**src/rtl/button_input.sv**
```systemverilog
// Push-button front end: per-channel two-flop synchroniser, debounce filter,
// and press/release/auto-repeat pulse generation in the clk60 domain.
module button_input #(
  parameter int unsigned NUM_BTN         = 4,
  parameter bit          ACTIVE_LOW      = 1'b1,
  parameter int unsigned DEBOUNCE_CYCLES = 600000,
  parameter int unsigned REPEAT_DELAY    = 30000000,
  parameter int unsigned REPEAT_PERIOD   = 6000000
) (
  input  logic               clk,
  input  logic               rst,
  input  logic [NUM_BTN-1:0] btn_in,
  output logic [NUM_BTN-1:0] btn_level,
  output logic [NUM_BTN-1:0] btn_press,
  output logic [NUM_BTN-1:0] btn_release,
  output logic [NUM_BTN-1:0] btn_repeat
);

  localparam int unsigned RMAX = (REPEAT_DELAY > REPEAT_PERIOD) ? REPEAT_DELAY : REPEAT_PERIOD;
  localparam int unsigned DW   = (DEBOUNCE_CYCLES >= 1) ? $clog2(DEBOUNCE_CYCLES + 1) : 1;
  localparam int unsigned RW   = (RMAX >= 1) ? $clog2(RMAX + 1) : 1;
  localparam bit          REPEAT_EN = (REPEAT_DELAY != 0);

  typedef enum logic [1:0] {
    IDLE,
    HELD,
    REPEAT
  } state_e;

  logic [NUM_BTN-1:0] pin;
  logic [NUM_BTN-1:0] s1_q, s1_d;
  logic [NUM_BTN-1:0] s2_q, s2_d;
  logic [NUM_BTN-1:0] db_q, db_d;
  logic [NUM_BTN-1:0] press_q, press_d;
  logic [NUM_BTN-1:0] release_q, release_d;
  logic [NUM_BTN-1:0] repeat_q, repeat_d;
  logic [DW-1:0]      dcnt_q [NUM_BTN];
  logic [DW-1:0]      dcnt_d [NUM_BTN];
  logic [RW-1:0]      rcnt_q [NUM_BTN];
  logic [RW-1:0]      rcnt_d [NUM_BTN];
  state_e             state_q [NUM_BTN];
  state_e             state_d [NUM_BTN];

  // Internal polarity is always 1 = pressed.
  assign pin = ACTIVE_LOW ? ~btn_in : btn_in;

  // State register for synchroniser, debounce and repeat logic.
  always_ff @(posedge clk) begin
    if (rst) begin
      s1_q      <= '0;
      s2_q      <= '0;
      db_q      <= '0;
      press_q   <= '0;
      release_q <= '0;
      repeat_q  <= '0;
      for (int i = 0; i < NUM_BTN; i++) begin
        dcnt_q[i]  <= '0;
        rcnt_q[i]  <= '0;
        state_q[i] <= IDLE;
      end
    end else begin
      s1_q      <= s1_d;
      s2_q      <= s2_d;
      db_q      <= db_d;
      press_q   <= press_d;
      release_q <= release_d;
      repeat_q  <= repeat_d;
      for (int i = 0; i < NUM_BTN; i++) begin
        dcnt_q[i]  <= dcnt_d[i];
        rcnt_q[i]  <= rcnt_d[i];
        state_q[i] <= state_d[i];
      end
    end
  end

  // Next-state: debounce acceptance, then the per-channel repeat FSM.
  always_comb begin
    s1_d      = pin;
    s2_d      = s1_q;
    db_d      = db_q;
    press_d   = '0;
    release_d = '0;
    repeat_d  = '0;
    for (int i = 0; i < NUM_BTN; i++) begin
      dcnt_d[i]  = '0;
      rcnt_d[i]  = rcnt_q[i];
      state_d[i] = state_q[i];

      if (s2_q[i] != db_q[i]) begin
        if (dcnt_q[i] + DW'(1) == DW'(DEBOUNCE_CYCLES)) begin
          db_d[i]      = s2_q[i];
          press_d[i]   = s2_q[i];
          release_d[i] = ~s2_q[i];
        end else begin
          dcnt_d[i] = dcnt_q[i] + DW'(1);
        end
      end

      // A release always wins over a repeat that falls due in the same cycle.
      case (state_q[i])
        IDLE: begin
          rcnt_d[i] = '0;
          if (press_d[i]) begin
            state_d[i] = HELD;
          end
        end
        HELD: begin
          if (release_d[i]) begin
            state_d[i] = IDLE;
            rcnt_d[i]  = '0;
          end else if (REPEAT_EN && (rcnt_q[i] + RW'(1) == RW'(REPEAT_DELAY))) begin
            repeat_d[i] = 1'b1;
            state_d[i]  = REPEAT;
            rcnt_d[i]   = '0;
          end else if (rcnt_q[i] != RW'(RMAX)) begin
            rcnt_d[i] = rcnt_q[i] + RW'(1);
          end
        end
        REPEAT: begin
          if (release_d[i]) begin
            state_d[i] = IDLE;
            rcnt_d[i]  = '0;
          end else if (rcnt_q[i] + RW'(1) == RW'(REPEAT_PERIOD)) begin
            repeat_d[i] = 1'b1;
            rcnt_d[i]   = '0;
          end else if (rcnt_q[i] != RW'(RMAX)) begin
            rcnt_d[i] = rcnt_q[i] + RW'(1);
          end
        end
        default: begin
          state_d[i] = IDLE;
          rcnt_d[i]  = '0;
        end
      endcase
    end
  end

  assign btn_level   = db_q;
  assign btn_press   = press_q;
  assign btn_release = release_q;
  assign btn_repeat  = repeat_q;

endmodule

```
**config.mk**
```make
export PLATFORM = ihp-sg13g2
export DESIGN_NAME = button_input
export DESIGN_NICKNAME = d
export VERILOG_FILES = /design/src/rtl/button_input.sv
export SDC_FILE = /design/constraint.sdc
export NUM_CORES = 1
export LEC_CHECK = 0
export ABC_AREA = 1
export BUFFER_PORTS_ARGS = -buffer_cell sg13g2_buf_4
export CAP_MARGIN = 20
export CORE_MARGIN = 35
export CORE_UTILIZATION = 36
export DETAILED_ROUTE_END_ITERATION = 6
export PLACE_DENSITY = 0.52
export SYNTH_ARGS = -nofsm -noshare
export SYNTH_HDL_FRONTEND = slang
export SYNTH_SLANG_ARGS = --single-unit
```
**constraint.sdc**
```tcl
create_clock -name clk -period 2.15 [get_ports clk]
set_clock_uncertainty 0.15 [all_clocks]
set_input_delay 0.43 -clock clk [delete_from_list [all_inputs] [get_ports clk]]
set_output_delay 0.43 -clock clk [all_outputs]
set_load 0.1 [all_outputs]
```
Yosys cells after proc, flatten, opt, wreduce, memory -nomap -nowiden
Memory sizes are Yosys's and may differ from the RTL's.
Index checks and enable logic that the tools add are counted.
{"block": "op_classes", "shift": 0, "n_mul": 0, "n_addsub": 8, "reduce_logical": 8, "n_eq_ne": 28, "magnitude_cmp": 0, "n_bitwise": 17, "n_mux": 103, "div": 0}
{"operator": "2-to-1 mux 25 bit", "n": 24}
{"operator": "2-to-1 mux 20 bit", "n": 12}
{"operator": "one-hot mux 25 bit (2 select lines)", "n": 4}
{"operator": "adder 25 x 1 -> 25 bit, second input constant", "n": 4}
{"operator": "== test 25 x 23 -> 1 bit, second input constant", "n": 4}
{"operator": "== test 25 bit, second input constant", "n": 4}
{"operator": "!= test 25 bit, second input constant", "n": 4}
{"operator": "adder 20 x 1 -> 20 bit, second input constant", "n": 4}
{"operator": "== test 20 bit, second input constant", "n": 4}
{"operator": "2-to-1 mux 2 bit", "n": 20}
{"operator": "2-to-1 mux 1 bit", "n": 35}
{"operator": "one-hot mux 2 bit (3 select lines)", "n": 4}
{"operator": "OR 1 bit", "n": 12}
{"operator": "== test 2 x 1 -> 1 bit, second input constant", "n": 4}
{"operator": "== test 2 bit, second input constant", "n": 4}
{"operator": "zero test 2 bit", "n": 4}
{"operator": "one-hot mux 1 bit (2 select lines)", "n": 4}
{"operator": "AND reduction 2 bit", "n": 4}
{"operator": "!= test 1 bit", "n": 4}
{"operator": "inverter 1 bit", "n": 4}
{"operator": "inverter 4 bit", "n": 1}
{"block": "word_totals", "n_memories": 3, "regBits": 24, "out_inout_bits": 16, "inputBits": 6, "latchBits": 0, "elab_cells": 176, "ramBits": 188, "romBits": 0}
{"memory": "rcnt_q", "words": 4, "word_bits": 25, "read_ports": 4, "rd_ports_with_merged_regs": 0, "wr": 4, "line_no": "39", "rtl": "logic [RW-1:0] rcnt_q [NUM_BTN];"}
{"memory": "dcnt_q", "words": 4, "word_bits": 20, "read_ports": 4, "rd_ports_with_merged_regs": 0, "wr": 4, "line_no": "37", "rtl": "logic [DW-1:0] dcnt_q [NUM_BTN];"}
{"memory": "state_q", "words": 4, "word_bits": 2, "read_ports": 4, "rd_ports_with_merged_regs": 0, "wr": 4, "line_no": "41", "rtl": "state_e state_q [NUM_BTN];"}

Depth between registers and ports, before layout
Gate-level depths: netlist (run 1).
{"block": "depth", "depth_word": 7, "mapped_depth": 24, "mapped_depth_nobuf": 23}

Worst setup path before layout (run 1)
Ideal clock, no wire load.
{"block": "synth_path", "path_kind": "reg-to-reg", "start": "memory dcnt_q[3][0] (netlist name)", "end": "memory rcnt_q[3][15] (netlist name)", "t_required_ns": 1.881, "synth_period_minus_slack_ns": 2.276, "t_arrival_ns": 2.007, "slack_ns": -0.126, "stages_incl_launch_ff": 19, "path_buffers": 3, "setup_ns": 0.119, "cell_sequence": "dfrbpq_1 > nand3_1 > nor2b_2 > nand4_1 > nor3_2 > nand3_1 > nor3_2 > nand3_1 > nor3_2 > nand2_2 > nand2_2 > nand2_2 > nand3_1 > buf_4 > nand3_1 > buf_4 > a21o_1 > buf_8 > nor2_2"}
{"element": "from (decl)", "line_no": "37"}
{"element": "to (decl)", "line_no": "39"}

==> impl.org, run 1 <==
** Outcome
- Run status :: finished, violations left
- The checks that failed: negative setup slack.

** Finish
- Measured on the finished design, the core utilization comes to 51.91%.
- After the last flow step, the layout net total stands at 1995.
- The filler cells instantiated in the layout total 3147.
- Compared with the post-synthesis result, the final layout area differs by 41.77%.
- Share of final-layout standard cells stronger than drive strength 1 :: 20.51%
- # diodes :: 0

** GRT
- The via count of the first global-routing pass came to 9913.
- Global-route wire length before repair :: 57260 microns
- Entering global routing, the biggest net connects 9 pins.
- GRT Residual Overflow :: 0
- Antenna violations before repair :: 0
- Global-route usage over all layers :: 4.891%

** Yosys
- Mean post-synth cell area :: 15.20 sq um
- Portion of netlist area occupied by mux cells :: 0%
- Number of library cell types mapped by synthesis :: 32
- Most area-consuming cells after synthesis :: sg13g2_dfrbpq_1 (53%), sg13g2_nor2_1 (7.8%), sg13g2_nand2_1 (5.8%)
- Area leader, netlist :: sg13g2_dfrbpq_1
- Most frequent cell after synthesis :: sg13g2_dfrbpq_1
- Summing the areas of all compound-gate instances in the mapped netlist gives 2.344% of the synthesized area.
- The synthesized design contains 212 register bits.
- Synth top cells by count :: sg13g2_dfrbpq_1 (212), sg13g2_nor2_1 (211), sg13g2_inv_1 (173), sg13g2_nand2_1 (158), sg13g2_nor3_1 (110)
- The synthesized netlist devotes 33.89% of its cell area to simple gates.
- For this run, the number of Yosys warnings is 1.
- Primary flip-flop cell chosen by synthesis mapping :: sg13g2_dfrbpq_1
- In this run the biggest area consumer among cell types represents 52.62% of the synthesized area.
- Synthesis produced 1298 cells.
- Main combinational cell family by area after synthesis :: simple AND/OR/NAND/NOR gates
- After synthesis the cells add up to 19740 sq um.
- Summing the sequential cell areas from Yosys gives 52.62% of the chip area.
- Of the total synthesized cell area, the portion taken by XOR and XNOR cells is 4.854%.

** Route
- The first TritonRoute pass finished after 4 iterations.
- After detailed routing, the total wire length is 35510 microns.
- Number of DRC markers in iteration 0 :: 358
- DR WL/cell :: 17.85 microns
- Via count :: 9650
- Number of vias per cell :: 4.852
- The count of nets left with antenna violations once routing finished came out at 0.
- Remaining DRCs :: 0

** STA
- Maximum clock rate :: 422.6 MHz
- Worst setup margin :: -0.2161 ns
- Setup violations, final :: 195
- Shortest clock period the worst path allows after layout :: 2.366 ns
- Pins over their slew limit :: 0
- Pins over their fanout limit :: 0
- The worst path uses 110.1% of the clock period.
- Worst hold margin :: 0.09925 ns
- Unrepaired setup endpoints after global routing :: true
- Final hold vios :: 0
- At the pin with the least slew margin, the transition time is 0.4458 ns.
- Worst max-slew margin expressed relative to the limit :: 82.22%

** Die
- Number of rows in the core area :: 61
- Core ar. :: 53900 sq um
- From bottom edge to top edge, the die measures 304.1 microns.
- Well-Tap Cells :: 0
- Total die area :: 92500 sq um
- The die is 304.1 microns wide.
- In this run the count of I/O pins placed on the die edge is 22.
- For this configuration, the core starts out at a cell density of 36.61%.

** Critical path
- Category of the most critical setup path :: reg2reg
- The worst register-to-register path has a setup slack of -0.22 ns.
- Critical Path Sink :: rcnt_q[0][24]$_SDFF_PP0_
- R2R Path Start :: dcnt_q[0][2]$_SDFF_PP0_
- Arrival @ worst endpoint :: 2.40 ns
- The worst register-to-register path has a depth of 18.
- Worst setup path start :: dcnt_q[0][2]$_SDFF_PP0_
- In this run the worst path has a maximum fanout of 4.
- STA classifies the critical path endpoint as a flip-flop.
- The worst setup path is launched from a flip-flop.
- Req. time, crit path :: 2.18 ns
- In this run the critical register-to-register path is captured at rcnt_q[0][24]$_SDFF_PP0_.

** Clock network
- Clock tree from TritonCTS :: done
- Clock slew at reported path FFs :: 0.03 ns
- The H-tree generated during clock tree synthesis spans 2 levels.
- Insertion delay of the later-clocked pin in the worst-skew pair :: 0.31 ns
- The tree built by TritonCTS fans out to 212 sinks.
- Hold Buf Count CTS :: 0
- Number of buffers inserted during clock tree synthesis :: 32
- Deepest clock path buffer count :: 3
- The root buffer cell chosen for the clock tree is sg13g2_buf_8.

** Placed design
- Final weighted congestion in routability-driven placement :: 0.4786
- After legalization and detailed placement, the total HPWL measured 24830 microns.
- Before CTS, the worst setup slack after placement is -0.1978 ns.
- Port buffering added 21 buffers.

** Power and ir drop
- LEAKAGE :: 1743 nW
- VDD sags by at most 0.006223 V.
- Power spread over the standard cell area amounts to 309.7 nW/um^2.
- The design draws 8.665 mW.

** Run
- Max-cap violations in this run came to 0.

** Min path
- Worst Hold Class :: in2reg
- The startpoint identified for the worst hold timing path is btn_in[0].
[state kept, by name, indices dropped and copies added (netlist names)]
| register | cells |
|---|---|
| rcnt_q | 100 |
| dcnt_q | 80 |
| state_q | 8 |
| btn_level | 4 |
| btn_press | 4 |
| btn_release | 4 |
| btn_repeat | 4 |
| s1_q | 4 |
| s2_q | 4 |
[placed cells by master, fill, tap and decap left out, types with 3 or more instances in the layout]
cell type,count
sg13g2_a21o_1,3
sg13g2_a21o_2,3
sg13g2_a21oi_1,26
sg13g2_a21oi_2,9
sg13g2_and2_1,9
sg13g2_and3_1,5
sg13g2_buf_1,392
sg13g2_buf_16,38
sg13g2_buf_2,23
sg13g2_buf_4,25
sg13g2_buf_8,29
sg13g2_dfrbpq_1,207
sg13g2_dfrbpq_2,5
sg13g2_inv_1,163
sg13g2_inv_2,8
sg13g2_inv_4,5
sg13g2_nand2_1,122
sg13g2_nand2_2,57
sg13g2_nand2b_1,21
sg13g2_nand3_1,68
sg13g2_nand3b_1,5
sg13g2_nand4_1,37
sg13g2_nor2_1,148
sg13g2_nor2_2,82
sg13g2_nor2b_1,30
sg13g2_nor2b_2,22
sg13g2_nor3_1,34
sg13g2_nor3_2,91
sg13g2_nor4_1,22
sg13g2_nor4_2,9
sg13g2_o21ai_1,6
sg13g2_or2_1,3
sg13g2_tiehi,212
sg13g2_xnor2_1,54
sg13g2_xor2_1,12
[through the flow]
| stage | instance area (sq um) | TNS, ns | cells |
|---|---|---|---|
| after floorplan | 21370 | -2.225 | 1509 |
| after global placement | 23720 | -11.04 | 1791 |
| after detailed placement | 23730 | -18.51 | 1792 |
| after CTS | 26770 | -10.50 | 1982 |
| after global routing | 27980 | -64.31 | 1989 |
| final | 27980 | -20.17 | 1989 |
[worst max-delay path: stages, from the launching register on]
cell and delay (ns):
sg13g2_dfrbpq_1 0.18, sg13g2_nand3_1 0.12, sg13g2_nor2b_2 0.08, sg13g2_nand4_1 0.17, sg13g2_nor3_2 0.14, sg13g2_nand3_1 0.14, sg13g2_buf_1 0.10, sg13g2_nor3_2 0.11
sg13g2_nand3_1 0.16, sg13g2_nor3_2 0.15, sg13g2_nand2_2 0.07, sg13g2_nand2_2 0.04, sg13g2_nand2_2 0.06, sg13g2_nand3_1 0.05, sg13g2_buf_4 0.10, sg13g2_nand3_1 0.09
sg13g2_buf_2 0.11, sg13g2_a21o_2 0.17, sg13g2_nor2_1 0.06
[cells by family after synthesis]
family          after synthesis
buf+inv                     204
compound gates               48
flops                       212
other cells                   1
xor+xnor                     66
simple gates                767
[where the power goes]
group,internal [mW],switching (mW)
Clock,2.06,1.15
Combinational,0.0340,0.0719
Sequential,5.35,0.00235
Total,7.44,1.22
[layer usage]
layer   part of all wire (%)  wire (microns)  up-vias  GRT usage [%]
Metal4                   1.1             377        0              0
Metal5                     0               0        -              0
Metal1                     -               -     5524              -
Metal3                    41           14680       77          7.869
Metal2                    58           20450     4049          12.07
[worst min path at each step]
| stage | to | slack [ns] | depth (start not counted) |
|---|---|---|---|
| after floorplan | s2_q[0]$_SDFF_PP0_ | 0.1 | 1 |
| final | s1_q[0]$_SDFF_PP0_ | 0.1 | 2 |
| after global placement | s2_q[2]$_SDFF_PP0_ | 0.10 | 1 |
| after CTS | s1_q[0]$_SDFF_PP0_ | 0.07 | 2 |
| after global routing | s1_q[3]$_SDFF_PP0_ | 0.06 | 2 |
| after detailed placement | s2_q[3]$_SDFF_PP0_ | 0.10 | 1 |
[final cells by class]
| cell class | instances | area [sq um] | share of cell area [%] |
|---|---|---|---|
| clock inverter | 1 | 10.89 | 0.03891 |
| clock buffer | 33 | 1388 | 4.961 |
| multi-input combinational | 881 | 9203 | 32.89 |
| inverter | 176 | 1007 | 3.599 |
| tie | 212 | 1539 | 5.499 |
| timing repair buffer | 474 | 4436 | 15.86 |
| sequential | 212 | 10390 | 37.15 |
[repair_timing]
action / 4_1_cts / 5_1_grt
pin swaps: 46 / 57
gates resized for setup: 90 / 175
gates cloned: 0 / 0
endpoints found under the setup margin: 194 / 204
setup buffers: 159 / 43
(Power assumes the default switching activity.)
==> run 2: changes to the inputs <==
Settings changed: SETUP_SLACK_MARGIN set to 0.2.
==> run 2 against run 1 <==
Against the previous run:
- the flow still finishes with violations (negative setup slack)
- critical path depth up 12
- first-iteration DRC count up 4.7%
- setup slack worse by 0.14 ns
- final cell count rose by 7.5%
- sequential power about the same
- via count up 7.1%
- worst hold slack improved by 0.0040 ns
- critical path type unchanged
- critical endpoint is now dcnt_q[0][3]$_SDFF_PP0_
- largest cell class unchanged
==> impl.org, run 2 (synthesis gave the netlist of run 1 again) <==
** Outcome
- Run status :: finished, violations left
- Violated checks :: negative setup slack

** Die
- Measured along the x axis, the die boundary spans 304.1 microns.
- Count of boundary I/O pins :: 22
- The floorplan step defined a core boundary enclosing 53900 sq um.
- Total die area :: 92500 sq um
- The floorplan has 61 rows.
- For this configuration, the core starts out at a cell density of 36.61%.
- In this run the vertical extent of the chip is 304.1 microns.
- Well-Tap Cells :: 0

** Route
- Via count :: 10337
- The detail route stage leaves a number of antenna-violating nets equal to 0.
- Total iterations of the first detailed-routing run :: 5
- After detailed routing, the wire length on Metal2 is 21560 microns.
- Remaining DRCs :: 0
- After detailed routing, the average wire length per cell comes to 18.04 microns.
- Number of DRC markers in iteration 0 :: 375
- Detailed routing placed a total of 15620 microns of wire on Metal3.
- After detailed routing, the total wire length is 38570 microns.
- Metal4 routed wirelength :: 1390 microns
- Number of vias per cell :: 4.835

** Power and ir drop
- LEAKAGE :: 1680 nW
- For this design the ratio of total power to cell area is 296.4 nW/um^2.
- Max IR drop VDD :: 0.008669 V

** Finish
- Number of nets at the end of the flow :: 2144
- The largest registers in the layout are rcnt_q (100), dcnt_q (80), state_q (8).
- Utilization of the core after routing :: 54.17%
- Area added between synthesis and finish :: 47.95%
- Of the cells placed in the final design, the portion with a size suffix greater than 1 is 22.64%.
- The register with the most flip-flops in the layout has 100 of them.
- The library cell used most frequently in the layout, excluding fill and tap cells, is sg13g2_buf_1.
- The top cell types in the final layout, fill and taps aside, are sg13g2_buf_1 (506), sg13g2_tiehi (212), sg13g2_dfrbpq_1 (201), sg13g2_inv_1 (162), sg13g2_nor2_1 (134).
- Most flops, register :: rcnt_q
- 0 antenna diodes ended up in the layout.
- The finished cells cover 29200 sq um.
- Filler cell count in the final layout :: 3090

** GRT
- The via count of the first global-routing pass came to 10454.
- Antenna violations before repair :: 0
- In the global route stage, overall resource usage came out at 5.136%.
- Largest net degree at the start of global routing :: 9
- Global routing finished with a remaining overflow of 0.
- Global-route wire length before repair :: 59960 microns

** Critical path
- Category of the most critical setup path :: reg2reg
- Data arrives at the worst endpoint at 2.53 ns.
- In this design, the stage delay of the slowest critical-path cell is 0.19 ns.
- In this design, the critical path's most frequently occurring cell is sg13g2_buf_1.
- Of all nets on the critical path, the largest fanout is 2.
- On the critical path, the stage with the largest delay is an instance of sg13g2_dfrbpq_1.
- Critical Path Sink Type :: flip-flop
- Element type at the critical path start :: flip-flop
- Req. time, crit path :: 2.18 ns

** STA
- Worst max-slew margin expressed relative to the limit :: 85.65%
- Pins over their fanout limit :: 0
- Pin slew with the least headroom to its limit :: 0.3599 ns
- Maximum clock rate :: 398.7 MHz
- In the finished design, the share of the clock period the worst path needs comes to 116.7%.
- Setup violations remaining at the end of the flow were counted as 160.
- Shortest clock period the worst path allows after layout :: 2.508 ns
- Worst hold margin :: 0.1033 ns
- Worst setup margin :: -0.3582 ns
- For the final routed database, the setup TNS stands at -27.20 ns.
- Pins over their slew limit :: 0
- The number of failing hold endpoints at the final stage came to 0.
- Unrepaired setup endpoints after global routing :: true

** Clock network
- H-Tree Level Count :: 2
- Number of buffers inserted during clock tree synthesis :: 32
- In this run the clock root is driven by a sg13g2_buf_8.
- Clock net sink count :: 212
- TritonCTS built the clock tree.
- Insertion delay of the later-clocked pin in the worst-skew pair :: 0.31 ns
- Buffers inserted to repair hold after CTS numbered 0.
- Deepest clock path buffer count :: 3
- Clock slew at reported path FFs :: 0.03 ns

** Placed design
- Number of port buffers :: 21
- The placed instances occupy a cell area of 24110 sq um.
- Detailed placement ended at an HPWL of 25270 microns.
- Final weighted congestion in routability-driven placement :: 0.4810

** Run
- Max-cap violations in this run came to 0.

** Min path
- Worst Hold Class :: in2reg
run 2: cell types whose count changed in the layout (fill, tap and decap cells not counted), moves of 9 or more:
cell            delta
sg13g2_buf_8       +9
sg13g2_buf_2      +31
sg13g2_nand2_2    +12
sg13g2_buf_1     +114
sg13g2_nor2_2     +14
sg13g2_nor2_1     -14
sg13g2_nand2_1    -12
run 2: per-stage QoR:
step	setup slack, ns	cells	power [mW]
floorplan	-0.1215	1509	5.458
global placement	-0.1250	1792	5.477
detailed placement	-0.1775	1792	5.477
CTS	-0.1424	2043	8.724
global route	-0.5008	2138	8.888
finish	-0.3582	2138	8.654
run 2: layer usage:
metal   global-route usage, %  vias up  part of all wire [%]
Metal1                      -     5828                     -
Metal2                  12.59     4312                    56
Metal3                  8.192      197                    40
Metal4                 0.1808        0                   3.6
Metal5                      0        -                     0
run 2: timing repair:
action / CTS / global route
pin swaps: 56 / 70
setup buffers: 217 / 95
cloned: 0 / 0
gates resized for setup: 135 / 128
endpoints found under the setup margin: 204 / 204
run 2: power breakdown:
group	total, mW	switching (mW)	internal, mW
registers	5.35	0.00269	5.35
logic	0.101	0.0711	0.0300
clock network	3.20	1.14	2.06
run 2: area by class of cell:
type | count | area, sq um | share of cell area, %
Multi-Input combinational cell | 881 | 9366 | 32.08
Clock buffer | 33 | 1388 | 4.754
Timing Repair Buffer | 623 | 5469 | 18.73
Tie cell | 212 | 1539 | 5.270
Clock inverter | 1 | 10.89 | 0.03729
Inverter | 176 | 1020 | 3.492
Sequential cell | 212 | 10410 | 35.64
run 2: worst paths after layout:
check	slack, ns	end	start	cells after the start
max	-0.36	dcnt_q[0][3]$_SDFF_PP0_	dcnt_q[0][2]$_SDFF_PP0_	30
min	0.10	s1_q[3]$_SDFF_PP0_	btn_in[3]	2
max reg2reg	-0.36	dcnt_q[0][3]$_SDFF_PP0_	dcnt_q[0][2]$_SDFF_PP0_	30
min reg2reg	0.11	s2_q[3]$_SDFF_PP0_	s1_q[3]$_SDFF_PP0_	1
run 2: worst max-delay path, delay by kind of cell (launching register included):
kind                   cells  cell delay (ns)
DFF                        1             0.19
and+or+nand+nor            3             0.20
buffers and inverters     27             1.84
==> run 3: changes to the inputs <==
Settings changed: CORE_MARGIN 35 to unset.
Clock period 2.15 ns to 2.3 ns, I/O delays scaled along.
==> run 3 against run 2 <==
Against the previous run:
- the run still ends with negative setup slack unresolved
- total power decreased by 6.4%
- sequential power decreased by 6.4%
- critical path depth decreased by 1
- core utilization decreased by 1.2 points
- final cell count decreased by 4.1%
- routed wire length decreased by 2.3%
- clock power decreased by 6.3%
- critical path type unchanged
- largest cell class unchanged
==> impl.org, run 3 (synthesis gave the netlist of run 1 again) <==
** Outcome
- The run finished, with violations left.
- The final reports fail on negative setup slack.

** Route
- Total iterations of the first detailed-routing run :: 4
- Across all layers, the routed design uses 10015 vias.
- Antenna-violating nets left :: 0
- For this block, the initial DRC count from the detailed router was 430.
- Using the TritonRoute via totals, the vias-per-cell ratio works out to 4.885.
- Remaining DRCs :: 0
- The final layout contains routed wiring with a total length of 37680 microns.
- Dividing the detail-routed wire length by the instance count gives 18.38 microns.

** Finish
- Fill cells in the final layout number 3083.
- After the last flow step, the layout net total stands at 2056.
- The finished cells cover 28530 sq um.
- Once layout is complete, the cells apart from fillers number 2050.
- Utilization of the core after routing :: 52.92%
- Leaving out fill and tap cells, the most frequent cell in the layout is sg13g2_buf_1.
- From synthesis to final layout, the design area changed by 44.54%.
- The top cell types in the final layout, fill and taps aside, are sg13g2_buf_1 (394), sg13g2_tiehi (212), sg13g2_dfrbpq_1 (200), sg13g2_inv_1 (163), sg13g2_nor2_1 (132).
- The register with the most flip-flops in the layout has 100 of them.
- Ranked by flip-flop count, first place goes to rcnt_q.
- # diodes :: 0
- Leading registers by flop count :: rcnt_q (100), dcnt_q (80), state_q (8)
- The post-route netlist has 23.85% of its cells at a drive strength greater than 1.

** GRT
- Metal3 GRT Util :: 10.14%
- Global routing finished with a remaining overflow of 0.
- In this run the most used layer during global routing was Metal2.
- The via count of the first global-routing pass is 10024.
- Antenna violations before repair :: 0
- Largest net degree at the start of global routing :: 9
- In the global route stage, Metal4 resource usage came out at 0.1897%.
- The first global-routing pass estimated 58620 microns of wire.
- Global-route usage over all layers :: 6.507%
- Metal2 Resource Use GR :: 16.34%

** STA
- The max-fanout violation count is 0.
- In this run the tightest slew margin relative to its limit is 84.62%.
- Setup violations, final :: 142
- The number of failing hold endpoints at the final stage came to 0.
- Share of the cycle needed by the critical path after routing :: 108.8%
- Derived from the worst setup path, the maximum achievable clock frequency is 399.6 MHz.
- Setup repair after global routing could not meet its margin everywhere.
- Shortest clock period the worst path allows after layout :: 2.503 ns
- For the pin with the worst max-slew slack, the measured transition is 0.3856 ns.
- Worst setup margin :: -0.2026 ns
- Pins over their slew limit :: 0

** Placed design
- Final weighted congestion in routability-driven placement :: 0.4355
- Placed Instances :: 1658
- Number of port buffers :: 21
- Once placement finished, the instance area stood at 22670 sq um.
- Once detailed placement completed, the half-perimeter wirelength came to 23630 microns.
- Worst setup timing slack at the placement stage :: -0.09033 ns

** Power and ir drop
- LEAKAGE :: 1725 nW
- Max IR drop VDD :: 0.008034 V
- Of the total power, registers draw 61.8%.
- In this run the power spent charging and discharging nets is 1.144 mW.
- In this run, the combinational gates consume 1.2% of the power.
- Cell internal power was estimated by the tool at 6.952 mW.
- Summing internal, switching and leakage power gives 8.098 mW.
- Clock network power share :: 37.0%
- Power per cell area :: 283.9 nW/um^2
- Switching Fraction :: 14.12%

** Clock network
- In this run the deepest clock path goes through 3 buffers.
- Clock-pin slew was measured on the worst setup and hold paths at 0.03 ns.
- Insertion delay of the later-clocked pin in the worst-skew pair :: 0.31 ns
- Clock tree synthesis inserted a total of 32 buffers.
- Clock net sink count :: 212
- Clock tree from TritonCTS :: done
- H-Tree Level Count :: 2
- Master cell of the clock root buffer :: sg13g2_buf_8
- Hold Buf Count CTS :: 0

** Critical path
- In this run the critical register-to-register path is launched from dcnt_q[2][1]$_SDFF_PP0_.
- Element type at the critical path start :: flip-flop
- The setup check on the worst reg-to-reg path leaves a slack of -0.20 ns.
- On the worst path, the slowest cell contributes a delay of 0.19 ns.
- Category of the most critical setup path :: reg2reg
- Maximum fanout count along the critical path :: 2
- STA classifies the critical path endpoint as a flip-flop.
- Counting stages on the worst path, the most repeated cell is sg13g2_buf_1.
- The number of cells on the worst reg-to-reg path is 29.
- The largest individual stage delay along the critical path comes from the cell sg13g2_dfrbpq_2.
- Critical R2R Capture :: dcnt_q[2][10]$_SDFF_PP0_
- Data on the critical path is required at its endpoint by 2.33 ns.
- At the worst endpoint, the arrival time is 2.53 ns.

** Die
- Starting density of the core :: 36.61%
- Vertical extent of the die :: 269.1 microns
- Count of boundary I/O pins :: 22
- Row generation in the floorplan step produced 61 rows.
- The floorplan step defined a die boundary enclosing 72430 sq um.
- Die width :: 269.1 microns
- In this run the standard cell core region covers 53900 sq um.
- Tap insertion was completed with 0 tapcells.

** Min path
- The min-delay analysis places its worst path in the category reg2reg.
- For hold timing, the worst endpoint is s2_q[3]$_SDFF_PP0_.
- The worst hold path begins at s1_q[3]$_SDFF_PP0_.
- Along the worst hold path, the cell count comes to 1.

** Run
- The tool flagged a number of max-cap violations equal to 0.
[run 3: changes by cell type in the layout (fill, tap and decap cells not counted), moves of 4 or more]
| cell | previous run | this run |
|---|---|---|
| sg13g2_buf_2 | 54 | 84 |
| sg13g2_buf_16 | 31 | 36 |
| sg13g2_buf_8 | 38 | 31 |
| sg13g2_nand2_1 | 110 | 116 |
| sg13g2_nor3_1 | 27 | 44 |
| sg13g2_nand2_2 | 69 | 63 |
| sg13g2_buf_1 | 506 | 394 |
| sg13g2_buf_4 | 27 | 23 |
| sg13g2_nor3_2 | 98 | 81 |
[run 3: what timing repair did]
item	4_1_cts	5_1_grt
pin swaps	50	89
setup buffers	300	58
endpoints found under the setup margin	195	204
resized for setup	100	256
[run 3: worst max-delay path: cells and delay by family (launching register included)]
kind | cells | cell delay [ns]
flops | 1 | 0.19
simple gates | 11 | 0.84
buf+inv | 18 | 1.20
[run 3: routing by layer]
metal   wire [microns]  up-vias
Metal5               4        -
Metal4             832        2
Metal3           15150      144
Metal2           21700     4234
Metal1               -     5635
[run 3: through the flow]
| stage | TNS (ns) | hold WS (ns) |
|---|---|---|
| after CTS | 0 | 0.1010 |
| after floorplan | 0 | 0.09636 |
| final | -10.50 | 0.1088 |
| after global routing | -46.20 | 0.09907 |
| after detailed placement | -1.828 | 0.1025 |
| after global placement | -1.865 | 0.1027 |
[run 3: final cells by class]
class                           instances  area [sq um]  area share, %
Clock buffer                           33          1388          4.866
Clock inverter                          1         10.89        0.03816
Inverter                              176          1022          3.581
Multi-Input combinational cell        881          9228          32.35
Sequential cell                       212         10410          36.48
Tie cell                              212          1539          5.394
Timing Repair Buffer                  535          4932          17.29
[run 3: power groups by stage]
stage	Combinational, mW	Sequential, mW	Clock (mW)
final	0.0935	5.01	3.00
after global routing	0.106	5.00	3.20
after CTS	0.0737	5.00	3.07
after detailed placement	0.0640	5.05	0
after global placement	0.0638	5.05	0
after floorplan	0.0489	5.05	0
[run 3: worst max-delay path by stage]
stage                             from                    endpoint  slack [ns]  cells after the start
2_1_floorplan  dcnt_q[3][1]$_SDFF_PP0_    rcnt_q[3][15]$_SDFF_PP0_        0.03                     18
3_3_place_gp   dcnt_q[1][1]$_SDFF_PP0_     dcnt_q[1][6]$_SDFF_PP0_        -0.1                     20
3_5_place_dp   dcnt_q[1][1]$_SDFF_PP0_     dcnt_q[1][6]$_SDFF_PP0_       -0.09                     20
4_1_cts        dcnt_q[1][1]$_SDFF_PP0_  state_q[1][0]$_SDFFE_PP0P_        0.04                     21
5_1_grt        dcnt_q[2][1]$_SDFF_PP0_    rcnt_q[2][19]$_SDFF_PP0_       -0.41                     25
6_report       dcnt_q[2][1]$_SDFF_PP0_    dcnt_q[2][10]$_SDFF_PP0_       -0.20                     29
